**src/rtl/uart_motor_pkg.sv**
```systemverilog
// rtl/uart_motor_pkg.sv - shared constants, frame layout and FSM type for the UART motor command path
package uart_motor_pkg;

   localparam logic [7:0] HEADER_DEFAULT = 8'hA5;

   localparam logic [7:0] OP_SET_DUTY = 8'h01;
   localparam logic [7:0] OP_SET_DIR  = 8'h02;
   localparam logic [7:0] OP_ENABLE   = 8'h03;
   localparam logic [7:0] OP_ESTOP    = 8'h04;

   localparam int FIELD_W = 8;
   localparam int HDR_LSB = 24;
   localparam int OP_LSB  = 16;
   localparam int VAL_LSB = 8;
   localparam int CHK_LSB = 0;

   typedef enum logic [1:0] {
      ST_IDLE,
      ST_CHECK,
      ST_APPLY,
      ST_REJECT
   } state_t;

   function automatic logic [FIELD_W-1:0] frame_field(input logic [31:0] frame, input int lsb);
      return frame[lsb +: FIELD_W];
   endfunction

   function automatic logic is_legal_op(input logic [7:0] op);
      return op inside {OP_SET_DUTY, OP_SET_DIR, OP_ENABLE, OP_ESTOP};
   endfunction

   // Checksum is the modulo-256 sum of the three leading bytes.
   function automatic logic [7:0] frame_sum(input logic [7:0] hdr, input logic [7:0] op,
                                            input logic [7:0] val);
      return hdr + op + val;
   endfunction

endpackage

```
**src/rtl/cmd_watchdog.sv**
```systemverilog
// rtl/cmd_watchdog.sv - command watchdog: counts while enabled, pulses trip when traffic ceases
module cmd_watchdog #(
   parameter int TIMEOUT_CYCLES = 50_000_000,
   parameter int WD_W           = 26
) (
   input  logic clk,
   input  logic reset,
   input  logic enable,
   input  logic clear,
   output logic trip
);

   logic [WD_W-1:0] count;

   // Trip on the edge at which the count would reach TIMEOUT_CYCLES-1; the counter restarts from 0.
   assign trip = enable && !clear && (count == WD_W'(TIMEOUT_CYCLES - 2));

   always_ff @(posedge clk) begin
      if (reset || !enable || clear || trip) begin
         count <= '0;
      end else begin
         count <= count + WD_W'(1);
      end
   end

endmodule

```
**src/rtl/uart_cmd_controller.sv**
```systemverilog
// rtl/uart_cmd_controller.sv - validates UART frames and applies motor duty/direction/enable commands
module uart_cmd_controller
   import uart_motor_pkg::*;
#(
   parameter logic [7:0] HEADER         = HEADER_DEFAULT,
   parameter logic [7:0] MAX_DUTY       = 8'd240,
   parameter int         TIMEOUT_CYCLES = 50_000_000,
   parameter int         WD_W           = 26
) (
   input  logic        CLK,
   input  logic        CLR,
   input  logic        Data_Ready,
   input  logic [31:0] Data,
   input  logic        Parity_ERR,
   output logic [7:0]  Duty,
   output logic        Dir,
   output logic        Motor_EN,
   output logic        Cmd_Valid,
   output logic        Cmd_Err,
   output logic [7:0]  Err_Count,
   output logic        Timeout
);

   state_t      state;
   logic        dr_q;
   logic [31:0] frame_q;
   logic        par_q;
   logic        ovr_pend;

   logic [7:0]  f_hdr, f_op, f_val, f_chk;
   logic        frame_event, ovr_evt, ovr_take;
   logic        frame_ok, dir_conflict, apply_ok, rej_now, wd_trip;
   logic [1:0]  err_inc;
   logic [8:0]  err_sum;

   assign f_hdr = frame_field(frame_q, HDR_LSB);
   assign f_op  = frame_field(frame_q, OP_LSB);
   assign f_val = frame_field(frame_q, VAL_LSB);
   assign f_chk = frame_field(frame_q, CHK_LSB);

   always_comb begin
      frame_event  = Data_Ready && !dr_q;
      ovr_evt      = frame_event && (state != ST_IDLE);
      frame_ok     = !par_q && (f_hdr == HEADER) && (f_chk == frame_sum(f_hdr, f_op, f_val))
                     && is_legal_op(f_op);
      // Reversing a powered, spinning bridge is refused rather than applied.
      dir_conflict = (state == ST_APPLY) && (f_op == OP_SET_DIR) && Motor_EN
                     && (Duty != '0) && (f_val[0] != Dir);
      apply_ok     = (state == ST_APPLY) && !dir_conflict;
      rej_now      = (state == ST_REJECT) || dir_conflict;
      // An overrun cannot share a cycle with Cmd_Valid, so it waits one cycle in ovr_pend.
      ovr_take     = (ovr_evt || ovr_pend) && !apply_ok;
      err_inc      = {1'b0, rej_now} + {1'b0, ovr_take};
      err_sum      = {1'b0, Err_Count} + {7'd0, err_inc};
   end

   cmd_watchdog #(
      .TIMEOUT_CYCLES(TIMEOUT_CYCLES),
      .WD_W          (WD_W)
   ) u_watchdog (
      .clk   (CLK),
      .reset (CLR),
      .enable(Motor_EN),
      .clear (apply_ok),
      .trip  (wd_trip)
   );

   always_ff @(posedge CLK) begin
      if (CLR) begin
         state     <= ST_IDLE;
         dr_q      <= 1'b0;
         frame_q   <= '0;
         par_q     <= 1'b0;
         ovr_pend  <= 1'b0;
         Duty      <= '0;
         Dir       <= 1'b0;
         Motor_EN  <= 1'b0;
         Cmd_Valid <= 1'b0;
         Cmd_Err   <= 1'b0;
         Err_Count <= '0;
         Timeout   <= 1'b0;
      end else begin
         dr_q      <= Data_Ready;
         Cmd_Valid <= apply_ok;
         Cmd_Err   <= rej_now || ovr_take;
         ovr_pend  <= (ovr_evt || ovr_pend) && apply_ok;
         Err_Count <= (err_sum > 9'd255) ? 8'hFF : err_sum[7:0];

         case (state)
            ST_IDLE: begin
               if (frame_event) begin
                  frame_q <= Data;
                  par_q   <= Parity_ERR;
                  state   <= ST_CHECK;
               end
            end
            ST_CHECK: state <= frame_ok ? ST_APPLY : ST_REJECT;
            default:  state <= ST_IDLE;
         endcase

         if (apply_ok) begin
            case (f_op)
               OP_SET_DUTY: Duty <= (f_val > MAX_DUTY) ? MAX_DUTY : f_val;
               OP_SET_DIR:  Dir  <= f_val[0];
               OP_ENABLE: begin
                  Motor_EN <= f_val[0];
                  if (f_val[0]) Timeout <= 1'b0;
               end
               OP_ESTOP: begin
                  Motor_EN <= 1'b0;
                  Duty     <= '0;
               end
               default: ;
            endcase
         end else if (wd_trip) begin
            Motor_EN <= 1'b0;
            Duty     <= '0;
            Timeout  <= 1'b1;
         end
      end
   end

endmodule

```
**config.mk**
```make
export PLATFORM = asap7
export DESIGN_NAME = uart_cmd_controller
export DESIGN_NICKNAME = d
export VERILOG_FILES = /design/src/rtl/uart_motor_pkg.sv /design/src/rtl/cmd_watchdog.sv /design/src/rtl/uart_cmd_controller.sv
export SDC_FILE = /design/constraint.sdc
export NUM_CORES = 1
export LEC_CHECK = 0
export ABC_AREA = 1
export ABC_CLOCK_PERIOD_IN_PS = 382
export BUFFER_PORTS_ARGS = -buffer_cell BUFx2_ASAP7_75t_R
export CAP_MARGIN = 20
export CORE_MARGIN = 2
export CORE_UTILIZATION = 55
export CORNER = BC
export CTS_CLUSTER_DIAMETER = 20
export DETAILED_ROUTE_END_ITERATION = 10
export MAX_ROUTING_LAYER = M5
export PLACE_DENSITY = 0.77
export SKIP_LAST_GASP = 1
export SLEW_MARGIN = 20
export SYNTH_ARGS = -nofsm -noshare
export SYNTH_HDL_FRONTEND = slang
export SYNTH_SLANG_ARGS = --single-unit
```
**constraint.sdc**
```tcl
# times in ps, capacitances in fF
create_clock -name CLK -period 382 [get_ports CLK]
set_clock_uncertainty 10 [all_clocks]
set_input_delay 57.3 -clock CLK [delete_from_list [all_inputs] [get_ports CLK]]
set_output_delay 57.3 -clock CLK [all_outputs]
set_load 5 [all_outputs]
```
== Word level (Yosys, flattened, before mapping) ==
Cells that the tools add are included.
Word-level totals
  output and inout port bits: 21
  input port bits: 36
  logic and storage cells: 86
  register bits after elaboration: 84
Cells by class
  equal/unequal tests: 16
  $add $sub $neg: 5
  mux-type cells: 15
  reductions and logical operators: 35
  order comparisons: 2
Operator list (number)
  $mux 8: 4
  $add 26x1->26 const B: 1
  $eq 26x26->1 const B: 1
  $add 8x8->8: 2
  $eq 8x2->1 const B: 2
  $pmux 8 s2: 1
  $logic_and 1x1->1: 14
  $add 8x2->9: 1
  $gt 9x8->1 const B: 1
  $eq 8x1->1 const B: 1
  $eq 8x3->1 const B: 1
  $eq 8x8->1: 1
  $eq 8x8->1 const B: 1
  $gt 8x8->1 const B: 1
  $reduce_and 2->1: 4
  $reduce_bool 8->1: 1
  $mux 1: 7
  $logic_or 1x1->1: 6
  $ne 3x1->1 const B: 2
  $logic_not 1->1: 5
  $eq 2x2->1 const B: 2
  $ne 2x2->1 const B: 2
  $pmux 2 s2: 1
  $reduce_bool 2->1: 2
  other kinds (9): 9

== Depth between registers and ports, before layout ==
Gate-level depths: netlist (run 1).
  depth after elaboration: 13
  mapped depth: 14
  depth with buffers taken out: 13

== Modules after synthesis ==
A second synthesis (run 1) with hierarchy kept.
Second synthesis, totals
  cell total of the unflattened synthesis: 597
  area, all modules: 75.335 um^2
Modules (own cells, without submodules)
  uart_cmd_controller: seq. area each 16.913 um^2, cells each 398, area each 50.403 um^2, times used 1
  cmd_watchdog: seq. area each 7.582 um^2, cells each 199, area each 24.932 um^2, times used 1

== Least setup slack after synthesis (run 1) ==
Ideal clock, no wire load.
  path type: register to register
  start point: reg frame_q[18]
  end point: reg state[0]
  cell stages (with the launch flop): 12
  arrival time: 307.2 ps
  period minus slack after synthesis: 332.4 ps
  buffers on the path: 0
  data required time: 356.8 ps
  setup time: 15.2 ps
  path slack: 49.6 ps
  path through: DFFHQNx1 INVx1 FAx1 FAx1 OR2x2 NAND3x1 NOR2x1 NAND2x1 NOR2x1 NAND3x1 NOR2x1 AOI21x1
On the way
  longest elaborated chain between the ends: 7
  elaborated cells on any way between the ends: 12
  classes of those cells: add/sub: 2; eq/ne: 5; mux: 2; reduce/logical: 3
Ends and longest elaborated chain
  start: declaration: RTL line uart_cmd_controller.sv:26  | logic [31:0] frame_q;
  start signal: assignment: RTL line uart_cmd_controller.sv:92  | frame_q <= Data;
  $add 8x8->8 (2 in series): RTL line uart_motor_pkg.sv:35  | return hdr + op + val;
  $eq 8x8->1: RTL line uart_cmd_controller.sv:44  | frame_ok = !par_q && (f_hdr == HEADER) && (f_chk == frame_sum(f_hdr, f_op, f_val))
  $logic_and 1x1->1: RTL line uart_cmd_controller.sv:44
  $logic_and 1x1->1 (*): RTL line uart_cmd_controller.sv:45  | && is_legal_op(f_op);
  $mux 1 (*): RTL line uart_cmd_controller.sv:97  | ST_CHECK: state <= frame_ok ? ST_APPLY : ST_REJECT;
  $pmux 2 s2 (*): RTL line uart_cmd_controller.sv:89  | case (state)
  end signal: assignment: RTL line uart_cmd_controller.sv:97
  end: declaration: RTL line uart_cmd_controller.sv:24  | state_t state;
Every way passes the cells marked *; elsewhere a longest branch is shown, timed or not.
A chain may end at the register's enable or synchronous reset.

== Final worst setup path (run 1) ==
Same ends and word-level chain as after synthesis.

==> results of run 1 <==
-- power breakdown --
group / total (uW) / switching, uW / internal [uW]
sequential: 361 / 13.2 / 348
combinational: 190 / 109 / 81.1
clock: 216 / 117 / 99.5
total: 767 / 239 / 528
-- state kept, by name, indices dropped and copies added (netlist names), 2 cells and up --
| register | count |
|---|---|
| u_watchdog.count | 26 |
| frame_q | 32 |
| state | 2 |
| Err_Count | 8 |
| Duty | 8 |
-- per-stage QoR --
stage | area (um2) | hold WS [ps] | setup WS [ps] | total power, uW | utilization [%]
after detailed placement | 81.79 | 30.67 | 27.65 | 563.0 | 59.85
after global placement | 81.79 | 30.38 | 34.17 | 560.5 | 59.85
after CTS | 83.54 | 9.469 | 28.28 | 769.6 | 61.13
after global routing | 83.54 | 8.559 | 13.45 | 786.0 | 61.13
after floorplan | 77.04 | 29.17 | 49.64 | 546.0 | -
final | 83.54 | 10.44 | 26.35 | 766.8 | 61.13
-- worst paths after layout --
kind,startpoint,endpoint,slack [ps],depth (start not counted)
setup reg to reg,frame_q[18],state[0],26,11
hold / removal,Data_Ready,dr_q,10,2
hold reg to reg,Err_Count[7],Err_Count[7],31,1
setup / recovery,frame_q[18],state[0],26,11
-- layout make-up --
| type | count | area (um2) |
|---|---|---|
| clock buffers | 14 | 1.575 |
| clock inverters | 2 | 0.1750 |
| multi-input cells | 424 | 45.40 |
| flip-flops and latches | 84 | 24.49 |
| repair buffers | 61 | 4.520 |
| inverters | 108 | 4.870 |
| fillers | 763 | 53.13 |
| well taps | 86 | 2.508 |
-- cells in the final DEF (no fill, tap or decap), types with 2 or more instances in the layout --
master / n
OR4x1: 24
NOR2x1: 80
BUFx2: 57
NAND2x1: 92
AND2x2: 26
AND4x1: 2
OA21x2: 8
XOR2x2: 14
FAx1: 9
AO21x1: 14
OR4x2: 7
OAI21x1: 18
INVx3: 4
XNOR2x2: 7
INVx1: 103
BUFx4: 9
NOR2x2: 5
AND3x1: 24
NOR3x1: 11
OA211x2: 28
BUFx3: 5
NAND2x2: 4
DFFHQNx1: 84
NAND3x1: 17
OR2x2: 4
BUFx4f: 3
AOI21x1: 26
-- per-layer routing --
layer | up-vias | GRT usage (%)
M7 | - | -
M6 | 0 | -
M5 | 0 | 2.165
M4 | 34 | 2.285
M3 | 264 | 12.91
M2 | 2695 | 15.21
M1 | 2110 | -
-- cells by family (layout without fill, tap and decap cells) --
family / count (synthesis) / count (layout)
compound gates: 96 / 96
simple gates: 297 / 297
xor+xnor: 22 / 22
fa+ha+maj: 9 / 9
buf+inv: 132 / 185
flops: 84 / 84
==> results.sh, run 1 <==
export IMPL_worst_pin_slew_ps=135.8
export IMPL_post_route_period_util_pct=93.10
export IMPL_layout_nets=733
export IMPL_ys_ff_latch=84
export IMPL_crit_type="reg -> reg"
export IMPL_synth_cell_types=35
export IMPL_wl_m2_um=538
export IMPL_clk_latency_ps=49
export IMPL_maxSlewViolCount=0
export IMPL_yosysSeqAreaShare_pct=31.79
export IMPL_num_vias=5103
export IMPL_dieArea_um2=250.7
export IMPL_ys_warnings_count=1
export IMPL_syn_nets=685
export IMPL_status="completed"
export IMPL_top_layer="M5"
export IMPL_postCtsSetupBuffers=0
export IMPL_synth_xor_area_share_pct=4.599
export IMPL_cp_cell_sequence="INVx1 > FAx1 > FAx1 > OR2x2 > NAND3x1 > NOR2x1 > NAND2x1 > NOR2x1 > NAND3x1 > NOR2x1 > AOI21x1"
export IMPL_clockBufferDepth=2
export IMPL_wl_m3_um=624
export IMPL_yosysTopAreaCell="DFFHQNx1"
export IMPL_arrival_ps=385
export IMPL_grt_pass1_vias=4930
export IMPL_crit_top_cell="NOR2x1"
export IMPL_grt_max_degree=45
export IMPL_grt_usage_pct=8.711
export IMPL_synth_top_area_share_pct=31.79
export IMPL_antenna_diode_count=0
export IMPL_grt_overflow=0
export IMPL_synth_most_common_cell="INVx1"
export IMPL_remaining_drc_errors=0
export IMPL_cts_htree_levels=3
export IMPL_powerDensity_nw_per_um2=9179
export IMPL_syn_to_final_growth_pct=8.440
export IMPL_gp_congestion=0.6712
export IMPL_final_hold_viol_count=0
export IMPL_synth_compound_area_share_pct=13.87
export IMPL_ctsResizeCount=0
export IMPL_slew_limit_headroom_pct=57.57
export IMPL_ir_drop_mv=2.793
export IMPL_cts_tree="done"
export IMPL_coreArea_um2=136.7
export IMPL_async_reset_ff_share_pct=0
export IMPL_numClockSinks=84
export IMPL_fp_dieH_um=15.84
export IMPL_start_kind="register"
export IMPL_drt_total_wl_mm=1.343
export IMPL_crit_required_ps=411
export IMPL_cts_buffers=9
export IMPL_maxCapViolations=0
export IMPL_start_util_pct=56.37
export IMPL_wl_per_cell_um=1.724
export IMPL_syn_area_um2=77.04
export IMPL_clkTransAtPathRegs_ps=19
export IMPL_setup_viol=0
export IMPL_path_max_fanout=4
export IMPL_die_x_um=15.84
export IMPL_endpoint_kind="register"
export IMPL_critPathSlowestCell="FAx1"
export IMPL_hp_class="in -> reg"
export IMPL_final_setup_tns_ps=0
export IMPL_synth_top_cells_by_count="103 x INVx1, 92 x NAND2x1, 84 x DFFHQNx1, 80 x NOR2x1, 28 x OA211x2"
export IMPL_synth_comb_area_leader="simple AND/OR/NAND/NOR gates"
export IMPL_syn_avg_cell_area_um2=0.1204
export IMPL_fmax_mhz=2812
export IMPL_rsz0062_at_grt="no"
export IMPL_postSynthCellCount=640
export IMPL_core_rowCount=43
export IMPL_grt_pass1_wl_mm=2.190
export IMPL_path_buf_inv=1
export IMPL_hold_buffers=0
export IMPL_dpl_hpwl_mm=1.085
export IMPL_vias_per_cell=6.551
export IMPL_cts_root_buf="BUFx4"
export IMPL_ant_nets=0
export IMPL_leakage_uw=0.05186
export IMPL_io_buffers=56
export IMPL_synth_flop_cell="DFFHQNx1"
export IMPL_drt_pass1_iter_count=3
export IMPL_cp_top_family="adder cells"
export IMPL_final_cells=779
export IMPL_synth_area_leaders="DFFHQNx1 32%, NAND2x1 10%, NOR2x1 9.1%, INVx1 5.8%, OA211x2 4.2%"
export IMPL_drt_iter0_markers=89
export IMPL_period_needed_ps=355.6
export IMPL_synth_simple_area_share_pct=38.08
export IMPL_slowest_delay_ps=83
export IMPL_io_pins=57
export IMPL_synthAdderAreaFrac_pct=2.385
export IMPL_wl_m4_um=140
export IMPL_drive_above_1_share_pct=26.98
export IMPL_dp_cells=763
(Power assumes the default switching activity.)
==> run 2: changes to the inputs <==
--- a/config.mk
+++ b/config.mk
@@ -9,6 +9,7 @@
 export ABC_CLOCK_PERIOD_IN_PS = 382
 export BUFFER_PORTS_ARGS = -buffer_cell BUFx2_ASAP7_75t_R
 export CAP_MARGIN = 20
+export CORE_ASPECT_RATIO = 1.1
 export CORE_MARGIN = 2
 export CORE_UTILIZATION = 55
 export CORNER = BC
==> results.sh, run 2 (synthesis gave the netlist of run 1 again) <==
export IMPL_path_max_fanout=4
export IMPL_hold_buffers=0
export IMPL_die_x_um=15.28
export IMPL_grt_overflow=0
export IMPL_numClockSinks=84
export IMPL_reg_top3="frame_q (32), u_watchdog.count (26)"
export IMPL_path_buf_inv=1
export IMPL_slew_limit_headroom_pct=57.06
export IMPL_cts_buffers=9
export IMPL_drive_above_1_share_pct=26.98
export IMPL_grt_pass1_wl_mm=2.347
export IMPL_placed_area_um2=81.91
export IMPL_dpl_hpwl_mm=1.135
export IMPL_layout_nets=733
export IMPL_cts_tree="done"
export IMPL_grt_pass1_vias=5032
export IMPL_grt_max_degree=45
export IMPL_maxCapViolations=0
export IMPL_start_kind="register"
export IMPL_ir_drop_mv=8.145
export IMPL_crit_type="reg -> reg"
export IMPL_multi_input_comb_area_um2=45.40
export IMPL_status="completed"
export IMPL_worst_pin_slew_ps=137.4
export IMPL_arrival_ps=384
export IMPL_critPathSlowestCell="FAx1"
export IMPL_hp_class="in -> reg"
export IMPL_top_register="frame_q"
export IMPL_crit_top_cell="NOR2x1"
export IMPL_remaining_drc_errors=0
export IMPL_layout_cells_most_common="INVx1"
export IMPL_largest_reg_flops=32
export IMPL_coreArea_um2=136.5
export IMPL_maxSlewViolCount=0
export IMPL_slowest_delay_ps=84
export IMPL_dieArea_um2=250.8
export IMPL_final_cell_mix="103 x INVx1, 92 x NAND2x1, 84 x DFFHQNx1, 80 x NOR2x1, 57 x BUFx2"
export IMPL_endpoint_kind="register"
export IMPL_cts_root_buf="BUFx4"
export IMPL_timing_final_ws_setup_ps=29.34
export IMPL_io_pins=57
export IMPL_fmax_mhz=2836
export IMPL_final_hold_viol_count=0
export IMPL_dp_slack_ps=27.19
export IMPL_drt_iter0_markers=103
export IMPL_setup_viol=0
export IMPL_fp_dieH_um=16.41
export IMPL_io_buffers=56
export IMPL_ant_nets=0
export IMPL_post_route_period_util_pct=92.32
export IMPL_crit_required_ps=413
export IMPL_period_needed_ps=352.7
export IMPL_cp_top_family="adder cells"
export IMPL_ctsResizeCount=0
export IMPL_rsz0062_at_grt="no"
export IMPL_clockBufferDepth=2
export IMPL_wl_per_cell_um=1.794
export IMPL_clk_latency_ps=49
export IMPL_gp_congestion=0.6084
export IMPL_drt_pass1_iter_count=4
export IMPL_leakage_uw=0.05237
export IMPL_cts_htree_levels=3
export IMPL_drt_total_wl_mm=1.405
export IMPL_syn_to_final_growth_pct=9.178
export IMPL_final_setup_tns_ps=0
export IMPL_powerDensity_nw_per_um2=9634
export IMPL_postLayoutCellArea_um2=84.11
export IMPL_antenna_diode_count=0
export IMPL_cp_cell_sequence="INVx1 > FAx1 > FAx1 > OR2x2 > NAND3x1 > NOR2x1 > NAND2x1 > NOR2x1 > NAND3x1 > NOR2x1 > AOI21x1"
export IMPL_start_util_pct=56.45
export IMPL_postCtsSetupBuffers=0
export IMPL_seqCellArea_um2=24.49
export IMPL_grt_usage_pct=9.397
export IMPL_num_vias=5114
export IMPL_vias_per_cell=6.531
export IMPL_n_fill_cell=768
export IMPL_clkTransAtPathRegs_ps=19
export IMPL_core_rowCount=45
[run 2: cell types whose count changed in the layout (fill, tap and decap cells not counted)]
| cell | previous run | this run |
|---|---|---|
| BUFx12 | 1 | 2 |
| BUFx24 | 0 | 1 |
| BUFx4f | 3 | 2 |
| INVx5 | 1 | 0 |
[run 2: cell type report]
class	instances	share of cell area, %
repair buffers	61	5.374
clock buffers	15	2.531
inverters	108	5.790
multi-input cells	424	53.98
well taps	90	3.120
clock inverters	1	0.08667
flip-flops and latches	84	29.12
[run 2: per-layer routing]
layer / up-vias / share of wire, % / wire [um] / track usage (%)
M1: 2110 / - / - / -
M2: 2765 / 38 / 530 / 15.51
M3: 198 / 51 / 718 / 15.14
M4: 41 / 7.0 / 98 / 1.588
M5: 0 / 4.1 / 58 / 2.667
M6: 0 / 0 / 0 / -
M7: - / 0 / 0 / -
[run 2: through the flow]
stage	instances	utilization [%]	hold WS, ps	power [uW]
floorplan	640	-	29.17	546.0
global placement	767	60.02	30.76	561.6
detailed placement	767	60.02	30.81	564.1
CTS	783	61.63	7.988	813.0
global route	783	61.63	6.173	832.9
finish	783	61.63	10.47	810.4
[run 2: report_power, final]
| group | switching, uW | internal (uW) |
|---|---|---|
| Sequential | 13.2 | 348 |
| Combinational | 110 | 81.1 |
| Clock | 115 | 143 |
| Total | 238 | 572 |
[run 2: worst paths after layout]
kind	from	end	cells after the start	slack, ps
hold / removal	Data_Ready	dr_q	2	10
setup reg to reg	frame_q[18]	state[0]	11	29
setup / recovery	frame_q[18]	state[0]	11	29
hold reg to reg	Err_Count[7]	Err_Count[7]	1	31
